==> config.mk <==
export PLATFORM = ihp-sg13g2
export DESIGN_NAME = uart_frame_ctrl
export DESIGN_NICKNAME = d
export VERILOG_FILES = /design/src/rtl/uart_frame_ctrl.sv
export SDC_FILE = /design/constraint.sdc
export NUM_CORES = 1
export LEC_CHECK = 0
export BUFFER_PORTS_ARGS = -buffer_cell sg13g2_buf_2
export CORE_ASPECT_RATIO = 0.7
export CORE_MARGIN = 20
export CORE_UTILIZATION = 45
export DETAILED_ROUTE_END_ITERATION = 6
export MAX_ROUTING_LAYER = Metal4
export PLACE_DENSITY = 0.66
export SYNTH_ARGS = -nofsm -noshare
export SYNTH_HDL_FRONTEND = slang
export SYNTH_SLANG_ARGS = --single-unit
==> constraint.sdc <==
create_clock -name clk -period 2.5 [get_ports clk]
set_input_delay 0.375 -clock clk [delete_from_list [all_inputs] [get_ports clk]]
set_output_delay 0.375 -clock clk [all_outputs]
set_load 0.05 [all_outputs]
==> src/rtl/uart_frame_ctrl.sv <==
// UART frame assembler: collects an 8-byte header/payload/checksum frame,
// verifies the checksum and holds the frame until downstream accepts it.
module uart_frame_ctrl #(
  parameter logic [7:0]  HDR_BYTE    = 8'hA5,
  parameter logic [15:0] TIMEOUT_CYC = 16'd50000
) (
  input  logic        clk,
  input  logic        rst_n,
  input  logic [7:0]  rx_data,
  input  logic        rx_valid,
  input  logic        rx_perr,
  output logic [63:0] frame_data,
  output logic        frame_valid,
  input  logic        frame_ready,
  output logic        err_pulse,
  output logic [1:0]  err_code,
  output logic        ovr_pulse,
  output logic [15:0] frame_cnt,
  output logic [7:0]  err_cnt
);

  typedef enum logic [1:0] {
    S_IDLE,
    S_COLLECT,
    S_CHECK,
    S_HOLD
  } state_e;

  typedef enum logic [1:0] {
    ERR_NONE     = 2'd0,
    ERR_PARITY   = 2'd1,
    ERR_TIMEOUT  = 2'd2,
    ERR_CHECKSUM = 2'd3
  } err_e;

  state_e      state_q, state_d;
  logic [2:0]  idx_q, idx_d;
  logic [15:0] gap_q, gap_d;
  logic [63:0] frame_q, frame_d;
  logic        fv_q, fv_d;
  logic        err_pulse_q, err_pulse_d;
  logic [1:0]  err_code_q, err_code_d;
  logic        ovr_q, ovr_d;
  logic [15:0] frame_cnt_q, frame_cnt_d;
  logic [7:0]  err_cnt_q, err_cnt_d;

  logic [7:0]  payload_sum;
  logic        err_evt;

  // Checksum covers payload bytes 1..6; byte 7 carries the expected sum.
  always_comb begin
    payload_sum = frame_q[15:8] + frame_q[23:16] + frame_q[31:24]
                + frame_q[39:32] + frame_q[47:40] + frame_q[55:48];
  end

  always_comb begin
    // NOTE: every output of this block gets a default first, so no path can
    // leave a variable unassigned and infer a latch.
    state_d     = state_q;
    idx_d       = idx_q;
    gap_d       = gap_q;
    frame_d     = frame_q;
    fv_d        = fv_q;
    err_evt     = 1'b0;
    err_code_d  = err_code_q;
    ovr_d       = 1'b0;
    frame_cnt_d = frame_cnt_q;

    unique case (state_q)
      S_IDLE: begin
        if (rx_valid && !rx_perr && (rx_data == HDR_BYTE)) begin
          frame_d[7:0] = rx_data;
          idx_d        = 3'd1;
          gap_d        = '0;
          state_d      = S_COLLECT;
        end
      end

      S_COLLECT: begin
        if (rx_valid) begin
          gap_d = '0;
          if (rx_perr) begin
            err_evt    = 1'b1;
            err_code_d = ERR_PARITY;
            idx_d      = '0;
            state_d    = S_IDLE;
          end else begin
            frame_d[{idx_q, 3'b000} +: 8] = rx_data;
            idx_d = idx_q + 3'd1;
            if (idx_q == 3'd7) state_d = S_CHECK;
          end
        end else if (gap_q == TIMEOUT_CYC) begin
          // A byte landing on the boundary cycle wins over the timeout.
          err_evt    = 1'b1;
          err_code_d = ERR_TIMEOUT;
          idx_d      = '0;
          gap_d      = '0;
          state_d    = S_IDLE;
        end else begin
          gap_d = gap_q + 16'd1;
        end
      end

      S_CHECK: begin
        idx_d = '0;
        if (payload_sum == frame_q[63:56]) begin
          fv_d    = 1'b1;
          state_d = S_HOLD;
        end else begin
          err_evt    = 1'b1;
          err_code_d = ERR_CHECKSUM;
          state_d    = S_IDLE;
        end
      end

      S_HOLD: begin
        // Bytes are dropped here even on the handshake cycle.
        ovr_d = rx_valid;
        if (fv_q && frame_ready) begin
          fv_d        = 1'b0;
          frame_cnt_d = frame_cnt_q + 16'd1;
          state_d     = S_IDLE;
        end
      end

      default: state_d = S_IDLE;
    endcase

    err_pulse_d = err_evt;
    err_cnt_d   = (err_evt && (err_cnt_q != 8'hFF)) ? err_cnt_q + 8'd1 : err_cnt_q;
  end

  // NOTE: state uses non-blocking assignments so every flop samples the
  // pre-edge values regardless of statement order.
  // NOTE: the frame buffer is reset too, since frame_data must read zero
  // in reset and a stale partial frame must not survive it.
  always_ff @(posedge clk or negedge rst_n) begin
    if (!rst_n) begin
      state_q     <= S_IDLE;
      idx_q       <= '0;
      gap_q       <= '0;
      frame_q     <= '0;
      fv_q        <= 1'b0;
      err_pulse_q <= 1'b0;
      err_code_q  <= ERR_NONE;
      ovr_q       <= 1'b0;
      frame_cnt_q <= '0;
      err_cnt_q   <= '0;
    end else begin
      state_q     <= state_d;
      idx_q       <= idx_d;
      gap_q       <= gap_d;
      frame_q     <= frame_d;
      fv_q        <= fv_d;
      err_pulse_q <= err_pulse_d;
      err_code_q  <= err_code_d;
      ovr_q       <= ovr_d;
      frame_cnt_q <= frame_cnt_d;
      err_cnt_q   <= err_cnt_d;
    end
  end

  assign frame_data  = frame_q;
  assign frame_valid = fv_q;
  assign err_pulse   = err_pulse_q;
  assign err_code    = err_code_q;
  assign ovr_pulse   = ovr_q;
  assign frame_cnt   = frame_cnt_q;
  assign err_cnt     = err_cnt_q;

endmodule

==> reports/qor.txt <==
Outcome = finished, violations left
Failing checks = fanout limit
Die area = 0.0415 mm2
PD cells = 357 mW/mm2
Critical path startpoint category = flop
ANT nets after route = 0
Synthesis-to-finish area growth = 27.9%
Final std cells w/o fill = 944
Skew final = 0.00780 ns
Total power = 5.46 mW
Die width = 235 um
FMAX = 413 MHz
Reg2reg path depth = 17
Drt wl/cell = 28.1 um
Routed vias/inst = 6.24
Tcrit/Tclk final = 0.968
Post-synthesis mux area share = 0.0955
Req. time, crit path = 2.74 ns
Slew @ Worst Pin = 0.463 ns
#FFs+latches synth = 114
First-pass GRT wire length = 39,900 um
Design area = 0.0153 mm2
DP Wirelength = 20,000 um
Synth warnings = 1
Period minus WS final = 2.42 ns
Boundary Pins = 106
Row cnt = 35
Complex-gate fraction of the synthesized area = 0.0928
Share of cells above drive strength 1 = 0.215
Dpl cell area = 0.0132 mm2
CTS Buffer Depth = 3
Skew-Pair Late Insertion Delay = 0.36 ns
First-pass iteration count of the detailed router = 5
Number of fillers in the final layout = 1,334
Peak supply drop = 0.00726 V
Max incr delay on CP = 0.22 ns
Footprint of the multi-input gates = 0.00604 mm2
Hold_buf cts = 0
CTS tree = done
Gr ovfl total = 0
CP max stage cell = and4_1
Gr usage total = 0.115
Simple-gate share of the synthesized area = 0.188
Vias in the first global route = 5,838
Clk pin slew, worst setup/hold paths = 0.02 ns
N_diodes = 0
Placed cell count = 839
CTS root buf = buf_8
Hold depth = 2
Max-cap violation count = 0
Post-route DRC = 0
Setup violations, final = 0
Worst path cell trace = xnor2_1 -> buf_8 -> buf_2 -> nand4_1 -> a21o_1 -> and4_1 -> and3_1 -> nor4_2 -> buf_2 -> xnor2_1 -> and4_1 -> nor4_2 -> nor4_2 -> buf_8 -> buf_2 -> nor2_2 -> mux2_1
WS Path Type = flop to flop
Largest family of logic cells by synthesized area = simple AND/OR/NAND/NOR gates
Slew headroom = 0.815
LEAKAGE = 762 nW
Max-slew violations = 0
Layout Nets = 945
Setup WS pre-CTS = -0.145 ns
Register area = 0.00560 mm2
Fin. Hold Viols = 0
Mapped Cells = 695
Synthesized net count = 708
Core area = 0.0257 mm2
Initial DRC Count = 252
Max-fanout violation count = 1
Port bufs = 105
Finished Core Util = 0.595
Cell variety after synth = 30
Final wirelength = 26,600 um
Crit. End Element = flop
Hold WC Path Type = input pin to flop
Syn_area_per_cell = 17.2 um2
Level count of the clock H-tree = 5
DR vias = 5,890
Die height = 176 um
Peak fanout along the critical path = 8
# Taps = 0
Worst EP arrival = 2.66 ns
Initial Utilization = 0.466
Cell Area, Synth = 0.0120 mm2
Num CTS Buffers = 49
Routability cong. = 0.643
Setup WS post-layout = 0.0807 ns
XOR/XNOR Fraction of Synth Area = 0.122
Sequential element share of the synthesized area = 0.466
Largest net degree at the start of global routing = 17
CTS Sinks = 114
RSZ-0062 raised after global routing = yes
Initial antenna violation count = 0
==> path summary, 6_finish.rpt <==
kind / startpoint / end / slack [ns]
hold reg to reg: frame_cnt[15] / frame_cnt[15] / 0.28
hold / removal: rx_valid / ovr_pulse / 0.22
max in group asynchronous: rst_n / frame_data[26] / 1.48
setup reg to reg: frame_data[21] / err_cnt[4] / 0.08
min in group asynchronous: rst_n / frame_data[22] / 0.24
setup / recovery: frame_data[21] / err_cnt[4] / 0.08
==> Yosys cell counts, drive strengths merged <==
cell type	n	area, um2
dfrbpq	114	5580
xnor2	75	1090
mux2	63	1140
nor2	58	428
nand2	57	414
o21ai	47	426
buf	37	287
xor2	26	377
a21oi	24	218
inv	24	131
nand4	23	250
nor4	20	240
a22oi	16	174
nand2b	15	136
a21o	14	178
nand3	14	127
and2	11	99.8
nor3	10	90.7
and3	9	114
a221oi	8	116
or2	8	72.6
nor2b	7	70.8
and4	6	87.1
or3	6	76.2
or4	3	43.5
==> through the flow <==
stage	hold WS, ns	TNS [ns]
after detailed placement	0.276	-0.536
after global routing	0.204	-0.141
final	0.222	0
after global placement	0.274	-0.0163
after CTS	0.210	0
after floorplan	0.282	0
==> where the power goes <==
part / switching (mW) / total, mW / internal, mW
logic: 0.184 / 0.302 / 0.118
clock network: 0.763 / 2.67 / 1.91
registers: 0.0152 / 2.49 / 2.47
==> routing by layer <==
layer	vias up	routed length [um]	global-route usage	share of wire
Metal1	3004	-	-	-
Metal2	2727	14100	0.204	0.53
Metal3	159	11900	0.135	0.45
Metal4	0	656	0	0.025
Metal5	-	0	-	0
==> layout by cell type, fill, tap and decap left out, types with 11 or more instances in the layout <==
cell / instances
buf_2: 121
dfrbpq_1: 104
buf_1: 95
xnor2_1: 75
mux2_1: 63
nor2_1: 55
nand2_1: 54
o21ai_1: 47
buf_8: 40
inv_1: 38
xor2_1: 26
a21oi_1: 24
nand4_1: 23
a22oi_1: 16
buf_16: 16
nand2b_1: 15
a21o_1: 14
nor4_1: 14
nand3_1: 14
and2_1: 11
==> cells by family after synthesis <==
group / after synthesis
flip-flops: 114
XOR/XNOR: 101
buffers and inverters: 61
AND/OR/NAND/NOR: 247
AO/OA/AOI/OAI: 109
multiplexers: 63
==> sequential cells by signal (all words and copies together) (netlist names) <==
signal / count
idx_q: 3
state_q: 2
ovr_pulse: 1
frame_valid: 1
frame_data: 64
frame_cnt: 16
err_cnt: 8
err_code: 2
err_pulse: 1
gap_q: 16
==> critical path: cells and delay by family (launching register included) <==
kind / cells / cell delay (ns)
simple gates: 8 / 1.02
buf+inv: 5 / 0.53
xor+xnor: 2 / 0.28
flops: 1 / 0.20
compound gates: 1 / 0.14
mux: 1 / 0.13
==> what timing repair did <==
action	CTS	global route
resized for setup	0	34
pin swaps	5	41
endpoints found under the setup margin	10	12
cloned	0	0
hold endpoints to repair	0	0
setup buffers	9	33
==> area by class of cell <==
| type | count | area share |
|---|---|---|
| clock buffer | 49 | 0.0982 |
| timing repair buffer | 223 | 0.128 |
| sequential | 114 | 0.366 |
| multi-input combinational | 520 | 0.395 |
| inverter | 24 | 0.00853 |
| clock inverter | 14 | 0.00498 |
No activity file was read; power rests on OpenSTA's default activity.
